[config.mk]
export PLATFORM = asap7
export DESIGN_NAME = vdma_rd_burst_engine
export DESIGN_NICKNAME = d
export VERILOG_FILES = /design/src/rtl/vdma_rd_burst_engine_pkg.sv /design/src/rtl/vdma_rd_burst_engine_rd_beat_counter.sv /design/src/rtl/vdma_rd_burst_engine.sv
export SDC_FILE = /design/constraint.sdc
export NUM_CORES = 1
export LEC_CHECK = 0
export BUFFER_PORTS_ARGS = -buffer_cell BUFx2_ASAP7_75t_R
export CAP_MARGIN = 20
export CORE_MARGIN = 1
export CORE_UTILIZATION = 40
export CORNER = TC
export DETAILED_ROUTE_END_ITERATION = 6
export PLACE_DENSITY = 0.59
export REMOVE_ABC_BUFFERS = 1
export SLEW_MARGIN = 0
export SYNTH_ARGS = -nofsm -noshare
export SYNTH_HDL_FRONTEND = slang
export SYNTH_SLANG_ARGS = --single-unit
[constraint.sdc]
# times in ps, capacitances in fF
create_clock -name clock -period 660 [get_ports clock]
set_input_delay 99 -clock clock [delete_from_list [all_inputs] [get_ports clock]]
set_output_delay 99 -clock clock [all_outputs]
set_load 1 [all_outputs]
[src/rtl/vdma_rd_burst_engine_pkg.sv]
// Shared types and constants for the VDMA read-burst engine.
// The state encoding stays a plain 2-bit vector so older netlists can still match it.
package SystemPkg;

    localparam int unsigned AXI_MAX_BURST = 256;

    typedef logic [1:0] RD_ENG_STATE;

    localparam RD_ENG_STATE S_IDLE   = 2'd0;
    localparam RD_ENG_STATE S_ISSUE  = 2'd1;
    localparam RD_ENG_STATE S_WAIT_R = 2'd2;
    localparam RD_ENG_STATE S_FSH    = 2'd3;

    // Returns the AXI arlen field (beats minus one) for the next sub-burst.
    function automatic logic [7:0] calcArlen(input int unsigned len, input int unsigned maxBurst);
        int unsigned beats;
        beats = (len > maxBurst) ? maxBurst : len;
        return 8'(beats - 1);
    endfunction

endpackage

[src/rtl/vdma_rd_burst_engine_rd_beat_counter.sv]
// Counts R-channel handshakes of the current burst and compares the rlast position against arlen.
module rd_beat_counter
    import SystemPkg::*;
(
    input  logic       clock,
    input  logic       rst_n,
    input  logic       clear,
    input  logic       beat,
    input  logic       rlast,
    input  logic [7:0] arlen,
    output logic       last_ok,
    output logic       last_err
);

    logic [8:0] r_count;
    logic       r_overrun;
    logic       w_atEnd;
    logic       w_over;

    assign w_atEnd  = (r_count == {1'b0, arlen});
    // The count saturates one past arlen, so an overrun is flagged only once per burst.
    assign w_over   = beat && !rlast && (r_count > {1'b0, arlen}) && !r_overrun;
    assign last_ok  = beat && rlast && w_atEnd;
    assign last_err = (beat && rlast && !w_atEnd) || w_over;

    always_ff @(posedge clock) begin
        if (!rst_n || clear) begin
            r_count   <= '0;
            r_overrun <= 1'b0;
        end else if (beat) begin
            if (r_count <= {1'b0, arlen}) begin
                r_count <= r_count + 9'd1;
            end
            if (w_over) begin
                r_overrun <= 1'b1;
            end
        end
    end

endmodule

[src/rtl/vdma_rd_burst_engine.sv]
// Turns read-FIFO burst/tail requests into AXI AR bursts of at most MAX_BURST beats.
// It also tracks the frame address, which restarts at base_addr on fsync.
module vdma_rd_burst_engine
    import SystemPkg::*;
#(
    parameter int          ADDR_W     = 32,
    parameter int          DATA_BYTES = 8,
    parameter int          LSIZE      = 9,
    parameter int unsigned MAX_BURST  = AXI_MAX_BURST
) (
    input  logic              clock,
    input  logic              rst_n,
    input  logic              fsync,
    input  logic [ADDR_W-1:0] base_addr,
    input  logic              burst_req,
    input  logic              tail_req,
    input  logic [LSIZE-1:0]  req_len,
    output logic              resp,
    output logic              done,
    output logic              err,
    output logic              arvalid,
    input  logic              arready,
    output logic [ADDR_W-1:0] araddr,
    output logic [7:0]        arlen,
    input  logic              rvalid,
    input  logic              rready,
    input  logic              rlast
);

    RD_ENG_STATE       r_state;
    logic [LSIZE-1:0]  r_remain;
    logic [ADDR_W-1:0] r_addr;
    logic              r_restartPend;
    logic              r_resp;
    logic              r_done;
    logic              r_err;
    logic              r_arvalid;
    logic [ADDR_W-1:0] r_araddr;
    logic [7:0]        r_arlen;

    logic              w_req;
    logic              w_arHs;
    logic              w_beat;
    logic              w_lastOk;
    logic              w_lastErr;
    logic              w_close;
    logic [8:0]        w_beats;
    logic [ADDR_W-1:0] w_step;
    logic [7:0]        w_reqArlen;
    logic [7:0]        w_remArlen;

    // burst_req and tail_req share req_len, so their priority only matters for naming.
    assign w_req      = burst_req || tail_req;
    assign w_arHs     = (r_state == S_ISSUE) && r_arvalid && arready;
    assign w_beat     = (r_state == S_WAIT_R) && rvalid && rready;
    assign w_close    = w_lastOk || (w_lastErr && rlast);
    assign w_beats    = {1'b0, r_arlen} + 9'd1;
    assign w_step     = ADDR_W'(w_beats) * ADDR_W'(DATA_BYTES);
    assign w_reqArlen = calcArlen(32'(req_len), MAX_BURST);
    assign w_remArlen = calcArlen(32'(r_remain), MAX_BURST);

    rd_beat_counter u_beatCounter (
        .clock    (clock),
        .rst_n    (rst_n),
        .clear    (w_arHs),
        .beat     (w_beat),
        .rlast    (rlast),
        .arlen    (r_arlen),
        .last_ok  (w_lastOk),
        .last_err (w_lastErr)
    );

    always_ff @(posedge clock) begin
        if (!rst_n) begin
            r_state       <= S_IDLE;
            r_remain      <= '0;
            r_addr        <= '0;
            r_restartPend <= 1'b0;
            r_resp        <= 1'b0;
            r_done        <= 1'b0;
            r_err         <= 1'b0;
            r_arvalid     <= 1'b0;
            r_araddr      <= '0;
            r_arlen       <= '0;
        end else begin
            r_resp <= 1'b0;
            r_done <= 1'b0;
            r_err  <= w_lastErr;
            if (fsync && (r_state == S_ISSUE || r_state == S_WAIT_R)) begin
                r_restartPend <= 1'b1;
            end
            case (r_state)
                S_IDLE: begin
                    if (fsync) begin
                        r_addr <= base_addr;
                    end
                    // While done is still visible the controller has not yet dropped its request.
                    if (w_req && !r_done) begin
                        r_resp   <= 1'b1;
                        r_remain <= req_len;
                        if (req_len == '0) begin
                            r_state <= S_FSH;
                        end else begin
                            r_state   <= S_ISSUE;
                            r_arvalid <= 1'b1;
                            r_araddr  <= fsync ? base_addr : r_addr;
                            r_arlen   <= w_reqArlen;
                        end
                    end
                end
                S_ISSUE: begin
                    if (w_arHs) begin
                        r_arvalid <= 1'b0;
                        r_remain  <= r_remain - LSIZE'(w_beats);
                        r_addr    <= r_addr + w_step;
                        r_state   <= S_WAIT_R;
                    end
                end
                S_WAIT_R: begin
                    if (w_close) begin
                        if (r_remain != '0) begin
                            r_state   <= S_ISSUE;
                            r_arvalid <= 1'b1;
                            r_araddr  <= r_addr;
                            r_arlen   <= w_remArlen;
                        end else begin
                            r_state <= S_FSH;
                        end
                    end
                end
                S_FSH: begin
                    r_done        <= 1'b1;
                    r_state       <= S_IDLE;
                    r_restartPend <= 1'b0;
                    if (fsync || r_restartPend) begin
                        r_addr <= base_addr;
                    end
                end
                default: begin
                    r_state <= S_IDLE;
                end
            endcase
        end
    end

    assign resp    = r_resp;
    assign done    = r_done;
    assign err     = r_err;
    assign arvalid = r_arvalid;
    assign araddr  = r_araddr;
    assign arlen   = r_arlen;

endmodule

# [Yosys cells after proc, flatten, opt, wreduce, memory -nomap -nowiden]
# Index checks and enable logic that the tools add are counted.
# W data, S select, Z words.
[op_classes] n_addsub=6 n_lt_le_gt_ge=4 n_eq_ne=10 mux=33 bitwise_logic=1 n_reduce_logical=40
[ops] op="$mux W32" n=7
[ops] op="$pmux W32 S3" n=1
[ops] op="$pmux W32 S2" n=1
[ops] op="$mux W8" n=6
[ops] op="$add A32 B12 Y32" n=1
[ops] op="$gt A9 B9 Y1 const B" n=2
[ops] op="$mux W9" n=2
[ops] op="$pmux W9 S2" n=1
[ops] op="$pmux W8 S2" n=1
[ops] op="$sub A8 B1 Y8 const B" n=2
[ops] op="$logic_and A1 B1 Y1" n=13
[ops] op="$mux W2" n=5
[ops] op="$add A8 B1 Y9 const B" n=1
[ops] op="$add A9 B1 Y9 const B" n=1
[ops] op="$eq A9 B8 Y1" n=1
[ops] op="$gt A9 B8 Y1" n=1
[ops] op="$le A9 B8 Y1" n=1
[ops] op="$logic_not A9 Y1" n=1
[ops] op="$reduce_and A3 Y1" n=3
[ops] op="$reduce_bool A9 Y1" n=1
[ops] op="$sub A9 B9 Y9" n=1
[ops] op="$ne A2 B2 Y1 const B" n=4
[ops] op="$pmux W2 S4" n=1
[ops] op="$mux W1" n=7
[ops] op="other kinds (14)" n=29
[word_totals] regBits=98 in_bits=50 out_inout_bits=44 wordCells=106

# [Longest topological paths before layout]
# Gate-level depths: netlist of the first run.
[logic_depth] word_depth=11 ltp_mapped=15 mapped_depth_nobuf=13

# [By module]
# A second synthesis of the first run with hierarchy kept.
[hier_totals] cells_unflattened=940 area_unflattened_um2=109.612
[modules_own_cells] mod="vdma_rd_burst_engine" n_inst=1 cells_each=852 area_each_um2=98.619 seq_area_each_um2=25.661
[modules_own_cells] mod="rd_beat_counter" n_inst=1 cells_each=88 area_each_um2=10.993 seq_area_each_um2=2.916

# [Worst setup path before layout of the first run]
# No wires, ideal clock.
[synth_path] kind="register -> register" from="register r_arlen[1], in the netlist arlen[1]" to="register r_addr[18]" arrival_time_ps=471.3 required_time_ps=640.2 path_slack_ps=168.9 path_stages_with_launch=16 n_path_buf=3 synth_period_minus_slack_ps=491.1 path_cell_list="DFFHQNx1 > BUFx3 > OR3x1 > NAND2x1 > INVx1 > FAx1 > BUFx2 > OR2x2 > AO21x1 > AO221x1 > AOI221x1 > AO221x2 > BUFx6f > NAND2x2 > OA211x2 > OA31x2"
[synth_between] elab_chain_len=4
[synth_lines] element="start, declared" line="vdma_rd_burst_engine.sv:39" text="logic [7:0] r_arlen;"
[synth_lines] element="start signal, assigned" line="vdma_rd_burst_engine.sv:107" text="r_arlen <= w_reqArlen;"
[synth_lines] element="start signal, assigned" line="vdma_rd_burst_engine.sv:125" text="r_arlen <= w_remArlen;"
[synth_lines] element="$add A8 B1 Y9" line="vdma_rd_burst_engine.sv:57" text="assign w_beats = {1'b0, r_arlen} + 9'd1;"
[synth_lines] element="$add A32 B12 Y32" line="vdma_rd_burst_engine.sv:115" text="r_addr <= r_addr + w_step;"
[synth_lines] element="$mux W32" line="vdma_rd_burst_engine.sv:112" text="if (w_arHs) begin"
[synth_lines] element="$pmux W32 S3" line="vdma_rd_burst_engine.sv:92" text="case (r_state)"
[synth_lines] element="end signal, assigned" line="vdma_rd_burst_engine.sv:95" text="r_addr <= base_addr;"
[synth_lines] element="end signal, assigned" line="vdma_rd_burst_engine.sv:115"
[synth_lines] element="end signal, assigned" line="vdma_rd_burst_engine.sv:136" text="r_addr <= base_addr;"
[synth_lines] element="end, declared" line="vdma_rd_burst_engine.sv:32" text="logic [ADDR_W-1:0] r_addr;"
# Every way passes these cells. The select of a mux whose other input is x is not followed.
# A chain may end at the register's enable or synchronous reset.

# [Final worst setup path of the first run]
[layout_path] from="register r_arlen[0], in the netlist arlen[0]" to="register r_addr[18]"
# The elaborated chain is that of the path after synthesis.

==> results of run 1 <==
## cell type report
| type | instances | share of cell area [%] |
|---|---|---|
| multi-input combinational | 661 | 60.38 |
| tap | 122 | 3.019 |
| clock inverter | 2 | 0.1485 |
| timing repair buffer | 105 | 6.744 |
| inverter | 106 | 3.935 |
| clock buffer | 13 | 1.522 |
| sequential | 98 | 24.25 |
## where the power goes
group	total [mW]	switching [mW]	internal, mW
Combinational	0.468	0.227	0.240
Sequential	0.296	0.0478	0.248
Clock	0.117	0.0642	0.0532
Total	0.881	0.339	0.542
## worst max path at each step
stage,to,slack (ps),start,depth (start not counted)
5_1_grt,r_addr[18],69,arlen[0],12
6_report,r_addr[18],91,arlen[0],12
2_1_floorplan,araddr[0],117,r_state[1],7
3_5_place_dp,r_addr[18],96,arlen[0],12
3_3_place_gp,r_addr[18],106,arlen[0],12
4_1_cts,r_addr[18],96,arlen[0],12
## cell families (layout without fill, tap and decap cells)
group | after synthesis | in the layout | synth area share (%)
adders and majority gates | 14 | 14 | 2.125
xor gates and xnor gates | 26 | 26 | 3.802
AOI/OAI and AO/OA | 357 | 357 | 36.17
buffers and inverters | 187 | 226 | 9.716
DFF | 98 | 98 | 25.87
and+or+nand+nor | 264 | 264 | 22.31
## metal layers
| metal | track usage, % | vias up |
|---|---|---|
| M1 | - | 3405 |
| M2 | 22.70 | 4887 |
| M3 | 18.10 | 441 |
| M4 | 2.129 | 62 |
| M5 | 1.485 | 0 |
| M6 | 0 | 0 |
| M7 | 0 | - |
## layout by cell type, fill, tap and decap left out, types with 7 or more instances in the layout
| master | Yosys | final |
|---|---|---|
| AND2x2 | 48 | 48 |
| AND3x1 | 46 | 46 |
| AND4x1 | 9 | 9 |
| AO21x1 | 144 | 144 |
| AO221x1 | 19 | 19 |
| AO22x1 | 14 | 14 |
| AOI21x1 | 12 | 12 |
| BUFx2 | 76 | 93 |
| BUFx3 | 3 | 10 |
| BUFx4 | 0 | 9 |
| DFFHQNx1 | 98 | 98 |
| FAx1 | 7 | 7 |
| INVx1 | 106 | 106 |
| MAJx2 | 7 | 7 |
| NAND2x1 | 32 | 32 |
| NOR2x1 | 51 | 51 |
| NOR3x1 | 7 | 7 |
| OA211x2 | 80 | 80 |
| OA21x2 | 34 | 34 |
| OAI21x1 | 19 | 19 |
| OR2x2 | 24 | 24 |
| OR3x1 | 19 | 19 |
| OR4x1 | 13 | 13 |
| XNOR2x2 | 21 | 21 |
## sequential cells by signal, indices dropped and copies added, names as in the netlist, 2 cells and up
name                   cells
r_state                    2
r_addr                    32
araddr                    32
u_beatCounter.r_count      9
r_remain                   9
arlen                      8
==> run summary, run 1 <==
ANT cells -> 0
number of global-route vias before repair -> 7952
CTS resizes -> 0
largest delay contributor family on the critical path -> compound AO/OA/AOI/OAI gates
period utilisation layout -> 86.23%
fin cells -> 1107
nets -> 1038
Yosys top cell area share -> 25.87%
Max Cap Viol -> 0
CP arrival -> 626 ps
CP startpoint kind -> flop
Worst Hold Depth -> 1
I/O pins -> 94
pin count of the biggest net entering global routing -> 61
unique cell type count in the Yosys netlist -> 44
synthesized area -> 110.4 um^2
htree depth -> 3
Synth top cells by count -> 144 x AO21x1, 106 x INVx1, 98 x DFFHQNx1
placed instance area -> 115.9 um^2
final setup fails -> 0
sequential share of the synthesized area -> 25.87%
min-delay src -> arvalid
post-layout util -> 43.15%
Clock Skew -> 6.412 ps
DIE HEIGHT -> 18.62 um
status -> finished clean
DR top layer -> M5
Synth Warn # -> 1
Worst Hold End -> arvalid
unrepaired setup endpoints after global routing -> false
M3 wire len -> 1260 um
Synth area leader -> DFFHQNx1
CP cell instances -> OR3x1 -> NAND2x1 -> INVx1 -> FAx1 -> OR2x2 -> AO21x1 -> AO221x1 -> AOI221x1 -> AO221x2 -> NAND2x2 -> OA211x2 -> OA31x2
final hold vios -> 0
asr flop ratio synth -> 0%
FF+latch count, synth -> 98
# fillers -> 1451
CP Buf/Inv Count -> 1
Slew headroom -> 37.02%
RR Endpoint -> r_addr[18]
final worst slack -> 90.85 ps
grt total ovfl -> 0
CTS root buffer -> BUFx4
clock sink count -> 98
slew at the pin closest to its max-slew limit -> 201.5 ps
static leakage -> 97.07 nW
Max FO, Critical Path -> 13
pwr dens -> 7477 nW/um^2
Area Growth Syn to Fin -> 6.679%
die area -> 346.6 um^2
post-DR vias/cell -> 7.945
Critical-path top delay cell -> DFFHQNx1
Final min period -> 569.1 ps
Remaining DRCs -> 0
vias -> 8795
Placer Congestion -> 0.5591
flop2flop setup slack -> 91 ps
share of layout cells above drive strength 1 -> 36.24%
most numerous cell in the Yosys netlist -> AO21x1
footprint of the multi-input gates -> 71.14 um^2
setup TNS -> 0 ps
# Post-CTS Setup Buffers -> 0
Register Area -> 28.58 um^2
IO buf count -> 93
worst min path class -> flop to flop
dpl ws -> 95.63 ps
placed instance count -> 1092
chip width -> 18.62 um
predominant post-synthesis flop cell -> DFFHQNx1
First-pass DRT Iterations -> 4
synth top area cells -> DFFHQNx1 26%, AO21x1 11%, OA211x2 8.4%, BUFx2 5.0%, INVx1 4.2%
clk slew on worst S/H paths -> 32 ps
final wirelength -> 2639 um
Placeable Area -> 273.0 um^2
total power draw -> 0.8809 mW
Worst setup EP type -> flop
Hold-fix buffers, CTS -> 0
WL/cell -> 2.384 um
FMAX -> 1.757 GHz
first-pass GRT wire length -> 4084 um
RR Startpoint -> arlen[0]
Final Cell Area -> 117.8 um^2
Syn Area/Cell -> 0.1167 um^2
Cell Rows -> 61
CTS Buffer Depth -> 2
Initial Utilization -> 40.45%
CTS tree -> built
gr usage total -> 9.120%
DRT iter0 DRCs -> 182
Clock Latency Late Sink -> 69 ps
HPWL Detailed -> 1865 um
M2 WL -> 1133 um
Antenna Nets Post-Route -> 0
Hold Slack -> 53.48 ps
TritonCTS Buffers -> 9
routed wl M4 -> 196 um
Mapped Cells -> 946
Max Slew Vio Count -> 0
Crit Path Class -> flop to flop
peak supply drop -> 0.002447 V
WP data required -> 716 ps
r2r worst-path depth -> 12
CP max stage delay -> 83 ps
No activity file was read; power rests on OpenSTA's default activity.
==> run 2: changes to the inputs <==
--- a/config.mk
+++ b/config.mk
@@ -8,11 +8,12 @@
 export BUFFER_PORTS_ARGS = -buffer_cell BUFx2_ASAP7_75t_R
 export CAP_MARGIN = 20
 export CORE_MARGIN = 1
-export CORE_UTILIZATION = 40
+export CORE_UTILIZATION = 45
 export CORNER = TC
 export DETAILED_ROUTE_END_ITERATION = 6
-export PLACE_DENSITY = 0.59
+export PLACE_DENSITY = 0.65
 export REMOVE_ABC_BUFFERS = 1
+export SKIP_LAST_GASP = 1
 export SLEW_MARGIN = 0
 export SYNTH_ARGS = -nofsm -noshare
 export SYNTH_HDL_FRONTEND = slang
==> run 2 against run 1 <==
  * Clock-buffer cell count unchanged
  * Clock skew down 0.93 ps
  * Die area down 9.9%
  * Via count down 0.11%
  * First-iteration DRC count up 3.8%
  * Routed wire length down 3.8%
  * Fmax down 0.26%
  * Sequential power about the same
  * Cell count down 0.81%
  * Critical path type unchanged
  * Largest power group unchanged
==> run summary, run 2 (synthesis results as in run 1) <==
placed instance count -> 1083
status -> finished clean
setup TNS -> 0 ps
Remaining DRCs -> 0
RR Endpoint -> r_addr[18]
min-delay src -> arvalid
period utilisation layout -> 86.46%
# fillers -> 1343
number of global-route vias before repair -> 7977
Placer Congestion -> 0.5708
nets -> 1037
WL/cell -> 2.312 um
most common cell after layout, fill and taps aside -> AO21x1
Placeable Area -> 240.2 um^2
Max Cap Viol -> 0
Max Slew Vio Count -> 0
Hold Slack -> 53.60 ps
CTS tree -> built
I/O pins -> 94
htree depth -> 3
Cell Rows -> 57
FMAX -> 1.752 GHz
pin count of the biggest net entering global routing -> 65
peak supply drop -> 0.002090 V
CTS Buffer Depth -> 2
placed instance area -> 115.5 um^2
pwr dens -> 7400 nW/um^2
Area Growth Syn to Fin -> 6.125%
CP Buf/Inv Count -> 1
largest delay contributor family on the critical path -> compound AO/OA/AOI/OAI gates
Worst Hold Depth -> 1
WP data required -> 716 ps
Clock Latency Late Sink -> 67 ps
r2r worst-path depth -> 12
slew at the pin closest to its max-slew limit -> 255.1 ps
chip width -> 17.67 um
Register Area -> 28.58 um^2
TritonCTS Buffers -> 9
Final Cell Area -> 117.2 um^2
Hold-fix buffers, CTS -> 0
IO buf count -> 93
die area -> 312.1 um^2
static leakage -> 96.46 nW
share of layout cells above drive strength 1 -> 36.18%
flop2flop setup slack -> 89 ps
CP cell instances -> OR3x1 -> NAND2x1 -> INVx1 -> FAx1 -> OR2x2 -> AO21x1 -> AO221x1 -> AOI221x1 -> AO221x2 -> NAND2x2 -> OA211x2 -> OA31x2
Initial Utilization -> 45.98%
gr usage total -> 9.933%
RR Startpoint -> arlen[0]
Crit Path Class -> flop to flop
Worst setup EP type -> flop
post-DR vias/cell -> 8.001
CTS root buffer -> BUFx4
CTS resizes -> 0
Slew headroom -> 20.27%
CP max stage delay -> 83 ps
clk slew on worst S/H paths -> 31 ps
Clock Skew -> 5.480 ps
# Post-CTS Setup Buffers -> 0
total power draw -> 0.8673 mW
unrepaired setup endpoints after global routing -> false
final hold vios -> 0
grt total ovfl -> 0
First-pass DRT Iterations -> 4
Critical-path top delay cell -> DFFHQNx1
HPWL Detailed -> 1777 um
DRT iter0 DRCs -> 189
final wirelength -> 2539 um
Worst Hold End -> arvalid
CP startpoint kind -> flop
first-pass GRT wire length -> 3991 um
Crit. Startpoint -> arlen[0]
commonest non-fill, non-tap cells in the layout -> 144 x AO21x1, 106 x INVx1, 98 x DFFHQNx1
ANT cells -> 0
footprint of the multi-input gates -> 71.14 um^2
worst min path class -> flop to flop
clock sink count -> 98
fin cells -> 1098
Final min period -> 570.6 ps
Max FO, Critical Path -> 13
Antenna Nets Post-Route -> 0
vias -> 8785
DIE HEIGHT -> 17.67 um
CP arrival -> 626 ps
final setup fails -> 0
run 2: cell count changes in the layout (fill, tap and decap cells not counted), sizes merged:
cell,before,now
BUF,118,117
run 2: worst max path at each step:
stage,to,slack [ps],cells past startpoint
3_3_place_gp,r_addr[18],108,12
2_1_floorplan,araddr[0],117,7
4_1_cts,r_addr[18],99,12
5_1_grt,r_addr[18],71,12
6_report,r_addr[18],89,12
3_5_place_dp,r_addr[18],96,12
run 2: power breakdown:
group          total, mW  internal (mW)  switching, mW
Sequential         0.297          0.248         0.0489
Combinational      0.465          0.241          0.224
Clock              0.105         0.0437         0.0614
run 2: area by class of cell:
type	count	area share, %
clock buffers	13	1.294
repair buffers	104	6.655
clock inverters	2	0.1866
flip-flops and latches	98	24.38
inverters	106	3.956
multi-input cells	661	60.69
well taps	114	2.836
run 2: stage by stage:
step           worst slack, ps  utilization [%]
4_1_cts                  99.31            48.80
3_5_place_dp             95.56            48.08
3_3_place_gp             107.9            48.02
6_report                 89.37            48.80
2_1_floorplan            117.3                -
5_1_grt                  71.46            48.80
run 2: layer usage:
metal  wire length [um]  track usage (%)
M6                    0                0
M2                 1023            24.07
M3                 1205            19.62
M5                   58            1.687
M7                    0                0
M4                  251            2.955
==> run 3: changes to the inputs <==
--- a/config.mk
+++ b/config.mk
@@ -5,6 +5,7 @@
 export SDC_FILE = /design/constraint.sdc
 export NUM_CORES = 1
 export LEC_CHECK = 0
+export ABC_AREA = 1
 export BUFFER_PORTS_ARGS = -buffer_cell BUFx2_ASAP7_75t_R
 export CAP_MARGIN = 20
 export CORE_MARGIN = 1
@@ -12,7 +13,6 @@
 export CORNER = TC
 export DETAILED_ROUTE_END_ITERATION = 6
 export PLACE_DENSITY = 0.65
-export REMOVE_ABC_BUFFERS = 1
 export SKIP_LAST_GASP = 1
 export SLEW_MARGIN = 0
 export SYNTH_ARGS = -nofsm -noshare
==> run 3 against run 2 <==
  * Area after synthesis grew 3.6%
  * Power rose by 45%
  * Clock-buffer cell count rose by 2
  * Highest routed layer unchanged
  * Register-to-register slack better by 53 ps
  * Fmax grew 10%
  * Worst hold slack worse by 1.8 ps
  * Clock power rose by 14%
  * Design area up 4.6%
  * Critical path type unchanged
  * Synthesized cell count increased by 6.2%
  * Sequential share of layout area decreased by 1.1 points
  * Utilization is 0.52 points higher
==> run summary, run 3 <==
Crit Path Class -> flop to flop
Synth area leader -> DFFHQNx1
sequential share of the synthesized area -> 24.97%
Hold-fix buffers, CTS -> 0
synth top area cells -> DFFHQNx1 25%, AOI21x1 9.6%, AO21x1 9.0%, NAND2x1 7.4%, NOR2x1 7.3%
placed instance count -> 1158
min-delay src -> araddr[23]
Pint -> 0.6920 mW
CTS tree -> built
CTS Buffer Depth -> 2
placed instance area -> 120.5 um^2
setup TNS -> 0 ps
Worst setup EP type -> flop
final setup fails -> 0
DRT iter0 DRCs -> 135
# Post-CTS Setup Buffers -> 0
Max Slew Vio Count -> 0
M2 WL -> 1023 um
worst min path class -> flop to flop
TritonCTS Buffers -> 9
most common cell after layout, fill and taps aside -> INVx1
final hold vios -> 0
post-layout util -> 49.33%
HPWL Detailed -> 1732 um
First-pass DRT Iterations -> 4
nets -> 1110
Antenna Nets Post-Route -> 0
Compound-Gate Fraction of Synth Area -> 34.41%
Remaining DRCs -> 0
ANT cells -> 0
Mapped Cells -> 1005
CP startpoint kind -> flop
Initial Utilization -> 46.03%
Cell Rows -> 58
Worst Hold End -> araddr[23]
first-pass GRT wire length -> 3755 um
I/O pins -> 94
commonest non-fill, non-tap cells in the layout -> 141 x INVx1, 118 x AO21x1, 98 x DFFHQNx1
WL/cell -> 2.026 um
Switch Pwr -> 0.5633 mW
r2r worst-path depth -> 12
Syn Nets -> 1062
fin cells -> 1174
Max FO, Critical Path -> 67
Seq pwr share -> 30.3%
period utilisation layout -> 78.40%
unrepaired setup endpoints after global routing -> false
most numerous cell in the Yosys netlist -> INVx1
Synth top cells by count -> 144 x INVx1, 118 x AO21x1, 98 x DFFHQNx1
share of layout cells above drive strength 1 -> 26.56%
Slew headroom -> 12.08%
WP data required -> 724 ps
gr usage total -> 8.913%
unique cell type count in the Yosys netlist -> 36
clk slew on worst S/H paths -> 30 ps
Final Cell Area -> 122.6 um^2
IO buf count -> 93
status -> finished clean
CTS root buffer -> BUFx4
fraction of the mapped netlist area in adder cells -> 1.822%
clock sink count -> 98
final wirelength -> 2378 um
Yosys top cell area share -> 24.97%
pwr dens -> 10240 nW/um^2
Final min period -> 517.4 ps
htree depth -> 3
peak supply drop -> 0.003347 V
Worst Hold Depth -> 1
DIE HEIGHT -> 17.95 um
flop2flop setup slack -> 143 ps
slew at the pin closest to its max-slew limit -> 281.3 ps
Clock Latency Late Sink -> 69 ps
die area -> 322.1 um^2
asr flop ratio synth -> 0%
combinational share of power -> 60.1%
post-DR vias/cell -> 7.190
static leakage -> 95.78 nW
Area Growth Syn to Fin -> 7.160%
predominant post-synthesis flop cell -> DFFHQNx1
Placer Congestion -> 0.5604
Syn Area/Cell -> 0.1139 um^2
vias -> 8441
routed wl M4 -> 213 um
grt total ovfl -> 0
RR Endpoint -> arlen[7]
post-synthesis xor/xnor area fraction -> 4.497%
Clock Skew -> 5.278 ps
RR Startpoint -> r_state[1]
Max Cap Viol -> 0
Synth Warn # -> 1
simple-gate portion of the synthesized area -> 24.39%
clock share of power -> 9.6%
FMAX -> 1.933 GHz
M3 wire len -> 1083 um
pin count of the biggest net entering global routing -> 68
synthesized area -> 114.4 um^2
Placeable Area -> 248.6 um^2
switching share of power -> 44.87%
FF+latch count, synth -> 98
CTS resizes -> 0
CP arrival -> 581 ps
number of global-route vias before repair -> 7562
largest family of logic cells by synthesized area -> compound AO/OA/AOI/OAI gates
chip width -> 17.95 um
# fillers -> 1411
## run 3: cell types whose count changed in the layout (fill, tap and decap cells not counted), sizes merged, moves of 31 or more
cell	previous run	this run
NOR2	51	100
INV	108	147
NAND2	33	103
AND3	46	15
OA211	80	11
OA21	34	75
AOI21	12	94
## run 3: worst max-delay path by stage
stage	from	to	slack [ps]
floorplan	arlen[1]	r_remain[6]	238
global placement	r_state[1]	arlen[7]	145
global route	r_state[1]	arlen[7]	116
finish	r_state[1]	arlen[7]	143
detailed placement	r_state[1]	arlen[7]	138
CTS	r_state[1]	arlen[7]	136
## run 3: power by group through the flow
stage | Combinational [mW] | Clock, mW | Sequential (mW)
after global placement | 0.753 | 0 | 0.389
after floorplan | 0.681 | 0 | 0.363
after global routing | 0.798 | 0.126 | 0.386
after detailed placement | 0.756 | 0 | 0.390
after CTS | 0.759 | 0.122 | 0.381
final | 0.755 | 0.120 | 0.380
## run 3: cell families after synthesis
logic type	count (synthesis)
DFF	98
AOI/OAI and AO/OA	359
adders and majority gates	12
xor gates and xnor gates	32
and+or+nand+nor	293
buffers and inverters	211
## run 3: cell type report
cell class / instances / area, um^2 / area share, %
tap: 116 / 3.383 / 2.758
inverter: 146 / 6.459 / 5.267
sequential: 98 / 28.58 / 23.30
multi-input combinational: 696 / 74.52 / 60.77
clock inverter: 1 / 0.1021 / 0.08322
timing repair buffer: 102 / 7.567 / 6.171
clock buffer: 15 / 2.027 / 1.653
## run 3: through the flow
stage | power, mW | hold slack, ps | worst slack [ps]
3_5_place_dp | 1.146 | 53.01 | 138.3
4_1_cts | 1.261 | 49.30 | 135.9
2_1_floorplan | 1.045 | 51.38 | 237.7
6_report | 1.255 | 51.77 | 142.6
5_1_grt | 1.310 | 47.52 | 116.0
3_3_place_gp | 1.142 | 52.83 | 145.5
## run 3: worst max-delay path: stages (launching register included)
cell and delay (ps):
DFFHQNx1 74, INVx1 24, NAND2x1 19, BUFx3 67
NOR2x1 52, NAND3x1 35, AND2x2 28, NAND2x1 13
NOR2x1 19, INVx2 61, BUFx3 57, AOI21x1 19
AOI21x1 11
## run 3: routing by layer
layer / track usage (%) / vias to the layer above / part of all wire, %
M1: - / 3414 / -
M2: 22.77 / 4579 / 43
M3: 16.39 / 388 / 46
M4: 2.196 / 60 / 9.0
M5: 2.244 / 0 / 2.4
M6: 0 / 0 / 0
M7: 0 / - / 0
